## src/rtl/qpu_exu_oitf_param.sv

```systemverilog
// Outstanding-instruction track FIFO for the QPU execution unit.
// Tracks in-flight long-pipe classical writebacks (rd index) and in-flight
// measurements (qubit list). Reports register and qubit hazards to dispatch.
// Optional macro QPU_OITF_FULL_BYPASS_EN lets a full FIFO accept an alloc
// in the same cycle as a retire.
module qpu_exu_oitf_param #(
    parameter int unsigned CF_DEPTH  = 4,
    parameter int unsigned MF_DEPTH  = 4,
    parameter int unsigned RFIDX_W   = 5,
    parameter int unsigned QUBIT_NUM = 8
) (
    input  logic                            clk,
    input  logic                            rst_n,
    input  logic                            dis_cl_ena,
    input  logic                            dis_qf_ena,
    output logic                            dis_cf_ready,
    output logic                            dis_mf_ready,
    input  logic                            ret_cl_ena,
    input  logic                            ret_qf_ena,
    output logic [RFIDX_W-1:0]              ret_rdidx,
    output logic                            ret_rdwen,
    output logic [QUBIT_NUM-1:0]            ret_mf,
    input  logic                            disp_i_rs1en,
    input  logic                            disp_i_rs2en,
    input  logic                            disp_i_rdwen,
    input  logic [RFIDX_W-1:0]              disp_i_rs1idx,
    input  logic [RFIDX_W-1:0]              disp_i_rs2idx,
    input  logic [RFIDX_W-1:0]              disp_i_rdidx,
    input  logic                            disp_i_qfren,
    input  logic [QUBIT_NUM-1:0]            disp_i_ql,
    output logic                            oitfrd_match_disprs1,
    output logic                            oitfrd_match_disprs2,
    output logic                            oitfrd_match_disprd,
    output logic                            oitfqf_match_dispql,
    output logic                            oitf_empty,
    output logic                            moitf_empty,
    output logic [$clog2(CF_DEPTH+1)-1:0]   cf_cnt,
    output logic [$clog2(MF_DEPTH+1)-1:0]   mf_cnt,
    output logic [1:0]                      proto_err
);

    localparam int unsigned CF_PTR_W = $clog2(CF_DEPTH);
    localparam int unsigned MF_PTR_W = $clog2(MF_DEPTH);
    localparam int unsigned CF_CNT_W = $clog2(CF_DEPTH+1);
    localparam int unsigned MF_CNT_W = $clog2(MF_DEPTH+1);

    logic [CF_PTR_W:0]     cf_wptr_q, cf_wptr_d, cf_rptr_q, cf_rptr_d;
    logic [CF_DEPTH-1:0]   cf_vld_q, cf_vld_d, cf_wen_q, cf_wen_d;
    logic [RFIDX_W-1:0]    cf_idx_q [CF_DEPTH];
    logic [RFIDX_W-1:0]    cf_idx_d [CF_DEPTH];
    logic [CF_CNT_W-1:0]   cf_cnt_q, cf_cnt_d;

    logic [MF_PTR_W:0]     mf_wptr_q, mf_wptr_d, mf_rptr_q, mf_rptr_d;
    logic [MF_DEPTH-1:0]   mf_vld_q, mf_vld_d;
    logic [QUBIT_NUM-1:0]  mf_ql_q [MF_DEPTH];
    logic [QUBIT_NUM-1:0]  mf_ql_d [MF_DEPTH];
    logic [MF_CNT_W-1:0]   mf_cnt_q, mf_cnt_d;

    logic [1:0]            perr_q, perr_d;

    logic cf_full, mf_full;
    logic cf_alloc, cf_ret, mf_alloc, mf_ret;

    // Full/empty from pointer index and wrap bit
    assign cf_full     = (cf_wptr_q[CF_PTR_W-1:0] == cf_rptr_q[CF_PTR_W-1:0]) &&
                         (cf_wptr_q[CF_PTR_W] != cf_rptr_q[CF_PTR_W]);
    assign mf_full     = (mf_wptr_q[MF_PTR_W-1:0] == mf_rptr_q[MF_PTR_W-1:0]) &&
                         (mf_wptr_q[MF_PTR_W] != mf_rptr_q[MF_PTR_W]);
    assign oitf_empty  = (cf_wptr_q == cf_rptr_q);
    assign moitf_empty = (mf_wptr_q == mf_rptr_q);

`ifdef QPU_OITF_FULL_BYPASS_EN
    assign dis_cf_ready = !cf_full || ret_cl_ena;
    assign dis_mf_ready = !mf_full || ret_qf_ena;
`else
    assign dis_cf_ready = !cf_full;
    assign dis_mf_ready = !mf_full;
`endif

    assign cf_alloc = dis_cl_ena && dis_cf_ready;
    assign cf_ret   = ret_cl_ena && !oitf_empty;
    assign mf_alloc = dis_qf_ena && dis_mf_ready;
    assign mf_ret   = ret_qf_ena && !moitf_empty;

    // Head entries presented to the return paths, zero when empty
    assign ret_rdidx = oitf_empty  ? '0   : cf_idx_q[cf_rptr_q[CF_PTR_W-1:0]];
    assign ret_rdwen = oitf_empty  ? 1'b0 : cf_wen_q[cf_rptr_q[CF_PTR_W-1:0]];
    assign ret_mf    = moitf_empty ? '0   : mf_ql_q[mf_rptr_q[MF_PTR_W-1:0]];

    assign cf_cnt    = cf_cnt_q;
    assign mf_cnt    = mf_cnt_q;
    assign proto_err = perr_q;

    // Hazard match against every valid entry, including one retiring now
    always_comb begin
        logic rs1_hit, rs2_hit, rd_hit;
        logic [QUBIT_NUM-1:0] ql_or;
        rs1_hit = 1'b0;
        rs2_hit = 1'b0;
        rd_hit  = 1'b0;
        ql_or   = '0;
        for (int i = 0; i < CF_DEPTH; i++) begin
            if (cf_vld_q[i] && cf_wen_q[i]) begin
                if (cf_idx_q[i] == disp_i_rs1idx) rs1_hit = 1'b1;
                if (cf_idx_q[i] == disp_i_rs2idx) rs2_hit = 1'b1;
                if (cf_idx_q[i] == disp_i_rdidx)  rd_hit  = 1'b1;
            end
        end
        for (int j = 0; j < MF_DEPTH; j++) begin
            if (mf_vld_q[j]) ql_or = ql_or | mf_ql_q[j];
        end
        oitfrd_match_disprs1 = disp_i_rs1en && rs1_hit;
        oitfrd_match_disprs2 = disp_i_rs2en && rs2_hit;
        oitfrd_match_disprd  = disp_i_rdwen && rd_hit;
        oitfqf_match_dispql  = disp_i_qfren && (|(disp_i_ql & ql_or));
    end

    // Next state: retire clears head first so a bypassed alloc into the same slot wins
    always_comb begin
        cf_wptr_d = cf_wptr_q;
        cf_rptr_d = cf_rptr_q;
        cf_vld_d  = cf_vld_q;
        cf_wen_d  = cf_wen_q;
        cf_idx_d  = cf_idx_q;
        cf_cnt_d  = cf_cnt_q;
        mf_wptr_d = mf_wptr_q;
        mf_rptr_d = mf_rptr_q;
        mf_vld_d  = mf_vld_q;
        mf_ql_d   = mf_ql_q;
        mf_cnt_d  = mf_cnt_q;
        perr_d    = perr_q;

        if (cf_ret) begin
            cf_vld_d[cf_rptr_q[CF_PTR_W-1:0]] = 1'b0;
            cf_rptr_d = cf_rptr_q + (CF_PTR_W+1)'(1);
        end
        if (cf_alloc) begin
            cf_vld_d[cf_wptr_q[CF_PTR_W-1:0]] = 1'b1;
            cf_wen_d[cf_wptr_q[CF_PTR_W-1:0]] = disp_i_rdwen;
            cf_idx_d[cf_wptr_q[CF_PTR_W-1:0]] = disp_i_rdidx;
            cf_wptr_d = cf_wptr_q + (CF_PTR_W+1)'(1);
        end
        case ({cf_alloc, cf_ret})
            2'b10:   cf_cnt_d = cf_cnt_q + CF_CNT_W'(1);
            2'b01:   cf_cnt_d = cf_cnt_q - CF_CNT_W'(1);
            default: cf_cnt_d = cf_cnt_q;
        endcase

        if (mf_ret) begin
            mf_vld_d[mf_rptr_q[MF_PTR_W-1:0]] = 1'b0;
            mf_rptr_d = mf_rptr_q + (MF_PTR_W+1)'(1);
        end
        if (mf_alloc) begin
            mf_vld_d[mf_wptr_q[MF_PTR_W-1:0]] = 1'b1;
            mf_ql_d[mf_wptr_q[MF_PTR_W-1:0]]  = disp_i_ql;
            mf_wptr_d = mf_wptr_q + (MF_PTR_W+1)'(1);
        end
        case ({mf_alloc, mf_ret})
            2'b10:   mf_cnt_d = mf_cnt_q + MF_CNT_W'(1);
            2'b01:   mf_cnt_d = mf_cnt_q - MF_CNT_W'(1);
            default: mf_cnt_d = mf_cnt_q;
        endcase

        if ((dis_cl_ena && !dis_cf_ready) || (dis_qf_ena && !dis_mf_ready)) perr_d[0] = 1'b1;
        if ((ret_cl_ena && oitf_empty) || (ret_qf_ena && moitf_empty))      perr_d[1] = 1'b1;
    end

    // State registers with synchronous active-low reset
    always_ff @(posedge clk) begin
        if (!rst_n) begin
            cf_wptr_q <= '0;
            cf_rptr_q <= '0;
            cf_vld_q  <= '0;
            cf_wen_q  <= '0;
            cf_cnt_q  <= '0;
            mf_wptr_q <= '0;
            mf_rptr_q <= '0;
            mf_vld_q  <= '0;
            mf_cnt_q  <= '0;
            perr_q    <= '0;
            for (int i = 0; i < CF_DEPTH; i++) cf_idx_q[i] <= '0;
            for (int j = 0; j < MF_DEPTH; j++) mf_ql_q[j]  <= '0;
        end else begin
            cf_wptr_q <= cf_wptr_d;
            cf_rptr_q <= cf_rptr_d;
            cf_vld_q  <= cf_vld_d;
            cf_wen_q  <= cf_wen_d;
            cf_idx_q  <= cf_idx_d;
            cf_cnt_q  <= cf_cnt_d;
            mf_wptr_q <= mf_wptr_d;
            mf_rptr_q <= mf_rptr_d;
            mf_vld_q  <= mf_vld_d;
            mf_ql_q   <= mf_ql_d;
            mf_cnt_q  <= mf_cnt_d;
            perr_q    <= perr_d;
        end
    end

endmodule

```

## config.mk

```make
export PLATFORM = asap7
export DESIGN_NAME = qpu_exu_oitf_param
export DESIGN_NICKNAME = d
export VERILOG_FILES = /design/src/rtl/qpu_exu_oitf_param.sv
export SDC_FILE = /design/constraint.sdc
export NUM_CORES = 1
export LEC_CHECK = 0
export BUFFER_PORTS_ARGS = -buffer_cell BUFx2_ASAP7_75t_R
export CORE_MARGIN = 2
export CORE_UTILIZATION = 49
export CORNER = WC
export CTS_CLUSTER_DIAMETER = 8
export DETAILED_ROUTE_END_ITERATION = 6
export GPL_TIMING_DRIVEN = 0
export PLACE_DENSITY = 0.7
export SYNTH_ARGS = -nofsm -noshare
export SYNTH_HDL_FRONTEND = slang
export SYNTH_SLANG_ARGS = --single-unit
```

## constraint.sdc

```tcl
# times in ps, capacitances in fF
create_clock -name clk -period 670 [get_ports clk]
set_input_delay 33.5 -clock clk [delete_from_list [all_inputs] [get_ports clk]]
set_output_delay 33.5 -clock clk [all_outputs]
set_load 3 [all_outputs]
```

==> flow_metrics.py, run 1 <==
metrics = {
    "status": {
        "status": "completed",
    },
    "setup_path": {
        "crit_type": "flop to flop",
        "cp-startpoint": "cf_wptr_q[0]$_SDFFE_PN0P_",
        "cp_data_required_time_ps": 750,
        "crit_path_start_kind": "flop",
        "endpoint_kind": "flop",
        "reg2reg_from": "cf_wptr_q[0]$_SDFFE_PN0P_",
        "crit_path_max_fanout": 10,
        "critical_path_arrival_ps": 642,
        "reg2reg_slack_ps": 108,
    },
    "logic_synthesis": {
        "synth_ff_type": "DFFHQNx1",
        "ys_async_sr_fraction_pct": 0,
        "synth_top_cells_by_count": "OA211x2 (90), NAND2x1 (86), DFFHQNx1 (84)",
        "syn_nets": 708,
        "synth_cells": 673,
        "netlist.area_leader.share_pct": 28.3,
        "synth.distinct_cells": 34,
        "synth_top_cell_by_area": "DFFHQNx1",
        "synth_seq_area_share_pct": 28.3,
        "yosysWarnings": 1,
        "ys_ff_latch": 84,
        "synthMostInstantiatedCell": "OA211x2",
        "synth.area.top_cells": "DFFHQNx1 (28%), OA211x2 (12%), XNOR2x2 (11%)",
        "syn_area_sq_um": 86.6,
        "avgSynthCellArea_sq_um": 0.129,
    },
    "detailed_routing": {
        "routed_wl_microns": 1960,
        "vias": 6225,
        "firstDrtPassIters": 4,
        "postRouteAntennaNets": 0,
        "wire_per_inst_microns": 2.33,
        "remaining_drc_errors": 0,
        "drt_iter0_markers": 155,
        "via_per_inst": 7.38,
        "wl_m3_microns": 1010,
        "routedLengthm2_microns": 719,
        "wl_m4_microns": 168,
    },
    "sta": {
        "setup_viol": 0,
        "hold_viol": 0,
        "finalClockSkew_ps": 6.11,
        "whs_ps": 11.5,
        "period_minus_slack_ps": 562,
        "worst_pin_slew_ps": 138,
        "fmax_mhz": 1780,
        "rsz0062_at_grt": "false",
        "worst_slack_ps": 108,
        "slew_violations": 0,
        "tns_ps": 0,
        "relSlewSlack_pct": 56.9,
        "post-route-period-util_pct": 83.8,
    },
    "clocking": {
        "ctsResizeCount": 0,
        "clock_sinks": 84,
        "cts_setup_buffers": 0,
        "cts.clk_slew.worst_paths_ps": 39,
        "cts_buffers": 9,
        "ctsHoldBuffers": 3,
        "clkLatencyLatePin_ps": 95,
        "htree_levels": 3,
        "clockBufferDepth": 2,
        "cts-root-buf": "BUFx4",
        "cts_tree": "built",
    },
    "layout": {
        "diodes": 0,
        "final_cells": 843,
        "final_area_sq_um": 95.6,
        "fillCellCount": 875,
        "drive_gt1_share_pct": 52.9,
        "fin_util_pct": 55.7,
        "finalNetCount": 777,
        "syn2layout_area_growth_pct": 10.4,
    },
    "global_routing": {
        "grt_overflow_total": 0,
        "grt_max_degree": 14,
        "grt_pass1_vias": 5756,
        "gr-usage-all-layers_pct": 7.86,
        "grt_pass1_wl_microns": 3040,
    },
    "floorplan": {
        "rows": 48,
        "fp.dieArea_sq_um": 299,
        "initial_core_util_pct": 50.5,
        "core_sq_um": 171,
        "pin_count": 63,
        "fp.dieH_microns": 17.3,
        "dieWidth_microns": 17.3,
    },
    "power_and_ir_drop": {
        "ir_worst_vdd_mv": 1.35,
        "p_per_area_nw_per_um2": 3800,
        "total_power_uw": 363,
        "leakage_nw": 1340,
    },
    "place": {
        "placed_cell_area_sq_um": 93.4,
        "place_congestion": 0.539,
        "place_ws_ps": 110,
        "numPlacedInstances": 824,
        "dp_hpwl_microns": 1460,
        "port_buffers": 55,
    },
    "min_path": {
        "holdCritStartpoint": "rst_n",
        "hold_class": "input pin to flop",
    },
    "flow_run": {
        "maxCapViolations": 0,
    },
}
## sequential cells by signal (all words and copies together), names as in the netlist
name,cells
cf_cnt,3
cf_idx_q,20
cf_rptr_q,3
cf_vld_q,4
cf_wen_q,4
cf_wptr_q,3
mf_cnt,3
mf_ql_q,32
mf_rptr_q,3
mf_vld_q,4
mf_wptr_q,3
proto_err,2
## report_power, final
part           total [mW]  switching (mW)  internal, mW
Clock              0.0813          0.0404        0.0408
Sequential          0.144          0.0114         0.133
Combinational       0.137          0.0649        0.0715
Total               0.363           0.117         0.245
## layer usage
metal | global-route usage, % | part of all wire [%]
M2 | 16.4 | 37
M4 | 2.12 | 8.6
M3 | 17.1 | 52
M7 | 0 | 0
M5 | 2.25 | 3.1
M6 | 0 | 0
## final timing paths
path                                                  end  cells past startpoint
worst max register to register     cf_cnt[2]$_SDFFE_PN0P_                     10
worst min-delay path            cf_rptr_q[0]$_SDFFE_PN0P_                      3
worst max-delay path               cf_cnt[2]$_SDFFE_PN0P_                     10
worst min register to register  proto_err[1]$_SDFFE_PN0P_                      1
## worst max-delay path: stages, from the launching register on
cell      delay [ps]
DFFHQNx1          97
BUFx12f           40
XOR2x1            47
OA31x2            65
BUFx6f            46
OR3x1             53
FAx1              45
OR2x2             46
AO21x1            30
AND4x1            48
AO21x1            25
## kinds of logic after synthesis
group	after synthesis	share of synthesized area, %
simple gates	180	19.7
compound gates	171	23.6
buf+inv	168	15.3
flops	84	28.3
xor+xnor	68	12.6
fa+ha+maj	2	0.472
## cell type report
class | instances | area, sq um | area share [%]
Multi-Input combinational cell | 421 | 48.8 | 51.1
Tap cell | 96 | 2.80 | 2.93
Buffer | 114 | 10.9 | 11.4
Inverter | 54 | 2.38 | 2.49
Sequential cell | 84 | 24.5 | 25.6
Clock buffer | 14 | 1.82 | 1.91
Clock inverter | 2 | 0.146 | 0.153
Timing Repair Buffer | 58 | 4.23 | 4.42
## cell usage in the layout (no fill, tap or decap), drive strengths merged, types with 16 or more instances in the layout
| master | count |
|---|---|
| OR4 | 24 |
| NAND2 | 87 |
| XNOR2 | 60 |
| AO21 | 18 |
| OAI22 | 20 |
| BUF | 186 |
| OA211 | 90 |
| INV | 56 |
| NOR2 | 16 |
| OA21 | 27 |
| DFFHQN | 84 |
(Power assumes the default switching activity.)
==> run 2: changes to the inputs <==
PLACE_DENSITY = 0.72   (was 0.7)
clock period = 476 ps   (was 670 ps; I/O delays follow)
==> run 2 against run 1 <==
Clock skew grew 0.21 ps. Final cell count is 6.5% higher. Critical path depth decreased by 4. Non-clock buffer count grew 56. Critical endpoint is now oitfrd_match_disprd. Clock power increased by 44%. The run now ends with setup timing unresolved. Combinational power grew 56%. Critical path type is now flop to output port.
==> flow_metrics.py, run 2 (same netlist as run 1, synthesis figures left out) <==
metrics = {
    "floorplan": {
        "pin_count": 63,
        "initial_core_util_pct": 50.5,
        "rows": 48,
        "core_sq_um": 171,
        "fp.dieArea_sq_um": 299,
        "dieWidth_microns": 17.3,
        "fp.dieH_microns": 17.3,
    },
    "detailed_routing": {
        "routed_wl_microns": 2040,
        "firstDrtPassIters": 4,
        "via_per_inst": 7.23,
        "routedLengthm2_microns": 735,
        "top_layer": "M5",
        "wl_m3_microns": 1060,
        "drt_iter0_markers": 169,
        "wl_m4_microns": 182,
        "postRouteAntennaNets": 0,
        "wire_per_inst_microns": 2.27,
        "remaining_drc_errors": 0,
        "vias": 6495,
    },
    "clocking": {
        "clock_sinks": 84,
        "htree_levels": 3,
        "clkLatencyLatePin_ps": 96,
        "clockBufferDepth": 2,
        "cts-root-buf": "BUFx4",
        "cts.clk_slew.worst_paths_ps": 40,
        "cts_buffers": 9,
        "cts_tree": "built",
    },
    "setup_path": {
        "cp_data_required_time_ps": 452,
        "critical_path_arrival_ps": 482,
        "regToRegEndpoint": "cf_cnt[2]$_SDFFE_PN0P_",
        "crit_type": "flop to output port",
        "reg2reg_slack_ps": -19,
        "r2r_cells": 10,
        "crit_path_max_fanout": 6,
        "crit_path_start_kind": "flop",
        "reg2reg_from": "cf_wptr_q[1]$_SDFFE_PN0P_",
        "endpoint_kind": "output port",
    },
    "place": {
        "place_congestion": 0.562,
        "dp_hpwl_microns": 1460,
        "port_buffers": 55,
    },
    "sta": {
        "fmax_mhz": 1980,
        "post-route-period-util_pct": 106,
        "slew_violations": 0,
        "hold_viol": 0,
        "worst_pin_slew_ps": 146,
        "relSlewSlack_pct": 54.3,
        "rsz0062_at_grt": "true",
        "finalClockSkew_ps": 6.32,
        "tns_ps": -93.8,
        "period_minus_slack_ps": 506,
        "whs_ps": 7.31,
        "worst_slack_ps": -29.8,
        "setup_viol": 4,
    },
    "global_routing": {
        "grt_pass1_vias": 5936,
        "grt_max_degree": 14,
        "gr-usage-all-layers_pct": 8.10,
        "grt_overflow_total": 0,
        "grt_pass1_wl_microns": 3100,
    },
    "layout": {
        "diodes": 0,
        "finalNetCount": 833,
        "final_common_cell": "BUFx2",
        "drive_gt1_share_pct": 56.4,
        "layout_common_cells": "BUFx2 (156), OA211x2 (90), NAND2x1 (86)",
        "largest_registers": "mf_ql_q x32, cf_idx_q x20",
        "regMostFlops": "mf_ql_q",
        "largest_reg_flops": 32,
        "fin_util_pct": 58.5,
        "syn2layout_area_growth_pct": 15.9,
    },
    "power_and_ir_drop": {
        "p_per_area_nw_per_um2": 5320,
        "ir_worst_vdd_mv": 1.76,
        "total_power_uw": 534,
        "leakage_nw": 1450,
    },
    "min_path": {
        "holdCritStartpoint": "disp_i_ql[0]",
        "holdPathStages": 3,
        "hold-path-endpoint": "mf_ql_q[0]$_SDFFE_PN0P_",
        "hold_class": "input pin to flop",
    },
    "status": {
        "violations": "setup timing",
        "status": "complete, but fails checks",
    },
    "flow_run": {
        "maxCapViolations": 0,
    },
}
## run 2: worst max-delay path by stage
stage,start,end,slack [ps],cells past startpoint
finish,cf_idx_q[7]$_SDFFE_PN0P_,oitfrd_match_disprd,-30,6
global route,cf_idx_q[7]$_SDFFE_PN0P_,oitfrd_match_disprd,-46,6
CTS,cf_idx_q[2]$_SDFFE_PN0P_,oitfrd_match_disprd,-35,6
detailed placement,cf_wptr_q[0]$_SDFFE_PN0P_,cf_cnt[2]$_SDFFE_PN0P_,-82,10
global placement,cf_rptr_q[1]$_SDFFE_PN0P_,cf_cnt[2]$_SDFFE_PN0P_,-77,10
floorplan,cf_wptr_q[0]$_SDFFE_PN0P_,cf_cnt[2]$_SDFFE_PN0P_,-59,10
## run 2: stage by stage
step	cells	setup WS, ps	area (sq um)
3_3_place_gp	824	-76.6	93.4
3_5_place_dp	824	-81.8	93.4
5_1_grt	898	-45.7	100
4_1_cts	873	-34.8	98.3
2_1_floorplan	673	-58.9	86.6
6_report	898	-29.8	100
## run 2: where the power goes
group	switching (mW)	internal, mW	leakage (nW)
Sequential	0.0149	0.187	223
Clock	0.0574	0.0598	36.3
Combinational	0.0975	0.116	1190
Total	0.170	0.363	1450
## run 2: timing repair
| item | 4_1_cts | 5_1_grt |
|---|---|---|
| setup buffers | 28 | 23 |
| endpoints found under the setup margin | 20 | 24 |
| gates resized for setup | 22 | 24 |
| pin swaps | 22 | 22 |
| cloned | 1 | 1 |
| hold endpoints to repair | 8 | 3 |
| hold buffers | 5 | 4 |
## run 2: layout make-up
cell class              count  area (sq um)
plain buffers             111          10.7
clock buffers              13          1.84
clock inverters             2         0.146
fillers                   854          71.1
inverters                  54          2.39
multi-input cells         421          48.8
flip-flops and latches     84          24.5
well taps                  96          2.80
repair buffers            117          9.19
## run 2: worst max-delay path, cell delays in order (launching register included)
cell and delay [ps]:
DFFHQNx1 117, XNOR2x2 68, OR4x1 59, OR4x1 57
AND4x1 32, NOR2x1 18, BUFx3 33
## run 2: routing by layer
metal  GRT usage (%)  vias up
M6                 0        0
M5              2.37        0
M4              1.84       56
M2              17.1     3526
M3              17.6      419
M1                 -     2494
M7                 0        -
==> run 3: changes to the inputs <==
CTS_BUF_LIST = BUFx16f_ASAP7_75t_R   (was unset)
clock period = 452 ps   (was 476 ps; I/O delays follow)
==> run 3 against run 2 <==
The flow still finishes with violations (setup timing). Worst hold slack improved by 0.15 ps. Largest cell class unchanged. Clock-buffer cell count fell by 3. Core utilization barely moved. Die area did not move. Global-route usage barely moved.
==> flow_metrics.py, run 3 (same netlist as run 1, synthesis figures left out) <==
metrics = {
    "sta": {
        "finalClockSkew_ps": 5.11,
        "slew_violations": 0,
        "rsz0062_at_grt": "true",
        "hold_viol": 0,
        "period_minus_slack_ps": 481,
        "worst_pin_slew_ps": 146,
        "post-route-period-util_pct": 106,
        "relSlewSlack_pct": 54.5,
        "tns_ps": -58.6,
        "setup_viol": 4,
        "worst_slack_ps": -28.7,
        "fmax_mhz": 2080,
    },
    "clocking": {
        "clkLatencyLatePin_ps": 67,
        "cts_buffers": 9,
        "cts.clk_slew.worst_paths_ps": 18,
        "htree_levels": 3,
        "clockBufferDepth": 2,
        "clock_sinks": 84,
        "cts-root-buf": "BUFx16f",
        "ctsHoldBuffers": 0,
        "cts_tree": "built",
    },
    "setup_path": {
        "cp-endpoint": "cf_cnt[2]$_SDFFE_PN0P_",
        "slowest_stage": "DFFHQNx1",
        "reg2reg_slack_ps": -29,
        "crit_path_start_kind": "flop",
        "path_buf_inv": 3,
        "cp.depth": 11,
        "r2r_cells": 11,
        "crit_type": "flop to flop",
        "endpoint_kind": "flop",
        "cp_data_required_time_ps": 510,
        "crit_chain": "BUFx6f -> XOR2x1 -> OA31x2 -> BUFx6f -> OR3x1 -> FAx1 -> BUFx3 -> NAND2x1 -> AO21x1 -> AND4x1 -> AO21x1",
        "crit_family": "compound AO/OA/AOI/OAI gates",
        "regToRegEndpoint": "cf_cnt[2]$_SDFFE_PN0P_",
        "crit_path_max_fanout": 3,
        "reg2reg_from": "cf_wptr_q[1]$_SDFFE_PN0P_",
        "cp-startpoint": "cf_wptr_q[1]$_SDFFE_PN0P_",
        "slowest_delay_ps": 78,
        "critical_path_arrival_ps": 539,
    },
    "status": {
        "violations": "setup timing",
        "status": "complete, but fails checks",
    },
    "global_routing": {
        "grt_max_degree": 14,
        "grt_overflow_total": 0,
        "grt_pass1_wl_microns": 3110,
        "grt_pass1_vias": 5949,
        "gr-usage-all-layers_pct": 8.12,
    },
    "power_and_ir_drop": {
        "cell_internal_pwr_uw": 433,
        "ir_worst_vdd_mv": 2.59,
        "p_comb_share_pct": 34.3,
        "p_per_area_nw_per_um2": 6190,
        "p_sw_uw": 187,
        "swShare_pct": 30.1,
        "seqPwrFrac_pct": 34.8,
        "leakage_nw": 1440,
        "power_frac_clock_pct": 31.0,
    },
    "layout": {
        "largest_registers": "mf_ql_q x32, cf_idx_q x20",
        "final_common_cell": "BUFx2",
        "fin_util_pct": 58.5,
        "fillCellCount": 833,
        "layout_common_cells": "BUFx2 (162), OA211x2 (90), NAND2x1 (86)",
        "regMostFlops": "mf_ql_q",
        "syn2layout_area_growth_pct": 15.9,
        "diodes": 0,
        "drive_gt1_share_pct": 55.4,
        "finalNetCount": 821,
        "largest_reg_flops": 32,
    },
    "flow_run": {
        "maxCapViolations": 0,
    },
    "place": {
        "place_ws_ps": -106,
        "port_buffers": 55,
        "dp_hpwl_microns": 1460,
        "place_congestion": 0.562,
    },
    "detailed_routing": {
        "drt_iter0_markers": 142,
        "remaining_drc_errors": 0,
        "wl_m3_microns": 1050,
        "wire_per_inst_microns": 2.30,
        "postRouteAntennaNets": 0,
        "vias": 6446,
        "routed_wl_microns": 2040,
        "wl_m4_microns": 183,
        "via_per_inst": 7.28,
        "firstDrtPassIters": 4,
        "routedLengthm2_microns": 745,
    },
    "floorplan": {
        "dieWidth_microns": 17.3,
        "fp.dieArea_sq_um": 299,
        "core_sq_um": 171,
        "pin_count": 63,
        "rows": 48,
        "fp.dieH_microns": 17.3,
        "initial_core_util_pct": 50.5,
    },
    "min_path": {
        "hold_class": "input pin to flop",
    },
}
-- run 3: changes by cell type in the layout (fill, tap and decap cells not counted), sizes merged --
cell,previous run,this run
INV,56,59
BUF,241,226
-- run 3: worst min path at each step --
stage / from / to / slack, ps / cells after the start
6_report: rst_n / mf_wptr_q[1]$_SDFFE_PN0P_ / 7 / 2
5_1_grt: ret_qf_ena / proto_err[1]$_SDFFE_PN0P_ / 8 / 3
4_1_cts: ret_qf_ena / proto_err[1]$_SDFFE_PN0P_ / 7 / 3
3_5_place_dp: proto_err[1]$_SDFFE_PN0P_ / proto_err[1]$_SDFFE_PN0P_ / 79 / 1
3_3_place_gp: ret_qf_ena / proto_err[1]$_SDFFE_PN0P_ / 79 / 3
2_1_floorplan: dis_cl_ena / proto_err[0]$_SDFFE_PN0P_ / 65 / 3
-- run 3: what timing repair did --
item | 4_1_cts | 5_1_grt
pin swaps | 27 | 15
endpoints found under the setup margin | 24 | 23
setup buffers | 30 | 20
cloned | 0 | 1
gates resized for setup | 17 | 1
-- run 3: layout make-up --
class	instances	area, sq um	area share (%)
Inverter	54	2.38	2.37
Buffer	111	10.5	10.4
Multi-Input combinational cell	421	48.8	48.7
Tap cell	96	2.80	2.79
Clock buffer	10	3.21	3.20
Sequential cell	84	24.5	24.4
Timing Repair Buffer	105	7.83	7.81
Clock inverter	5	0.306	0.305
-- run 3: per-layer routing --
| metal | vias up | share of wire, % | GRT usage [%] |
|---|---|---|---|
| M1 | 2471 | - | - |
| M2 | 3520 | 37 | 17.2 |
| M3 | 400 | 52 | 17.6 |
| M4 | 55 | 9.0 | 2.22 |
| M5 | 0 | 2.8 | 2.01 |
| M6 | 0 | 0 | 0 |
| M7 | - | 0 | 0 |
-- run 3: power groups by stage --
stage          sequential (mW)  combinational (mW)  clock, mW
2_1_floorplan            0.219               0.165          0
3_3_place_gp             0.221               0.199          0
3_5_place_dp             0.221               0.201          0
4_1_cts                  0.216               0.210      0.194
5_1_grt                  0.217               0.221      0.200
6_report                 0.216               0.213      0.192
-- run 3: stage by stage --
stage	area [sq um]	hold slack (ps)	total power, mW	instances
4_1_cts	99.2	7.25	0.620	868
3_3_place_gp	93.4	79.1	0.420	824
6_report	100	7.46	0.621	886
5_1_grt	100	7.79	0.638	886
3_5_place_dp	93.4	79.1	0.423	824
2_1_floorplan	86.6	65.4	0.384	673
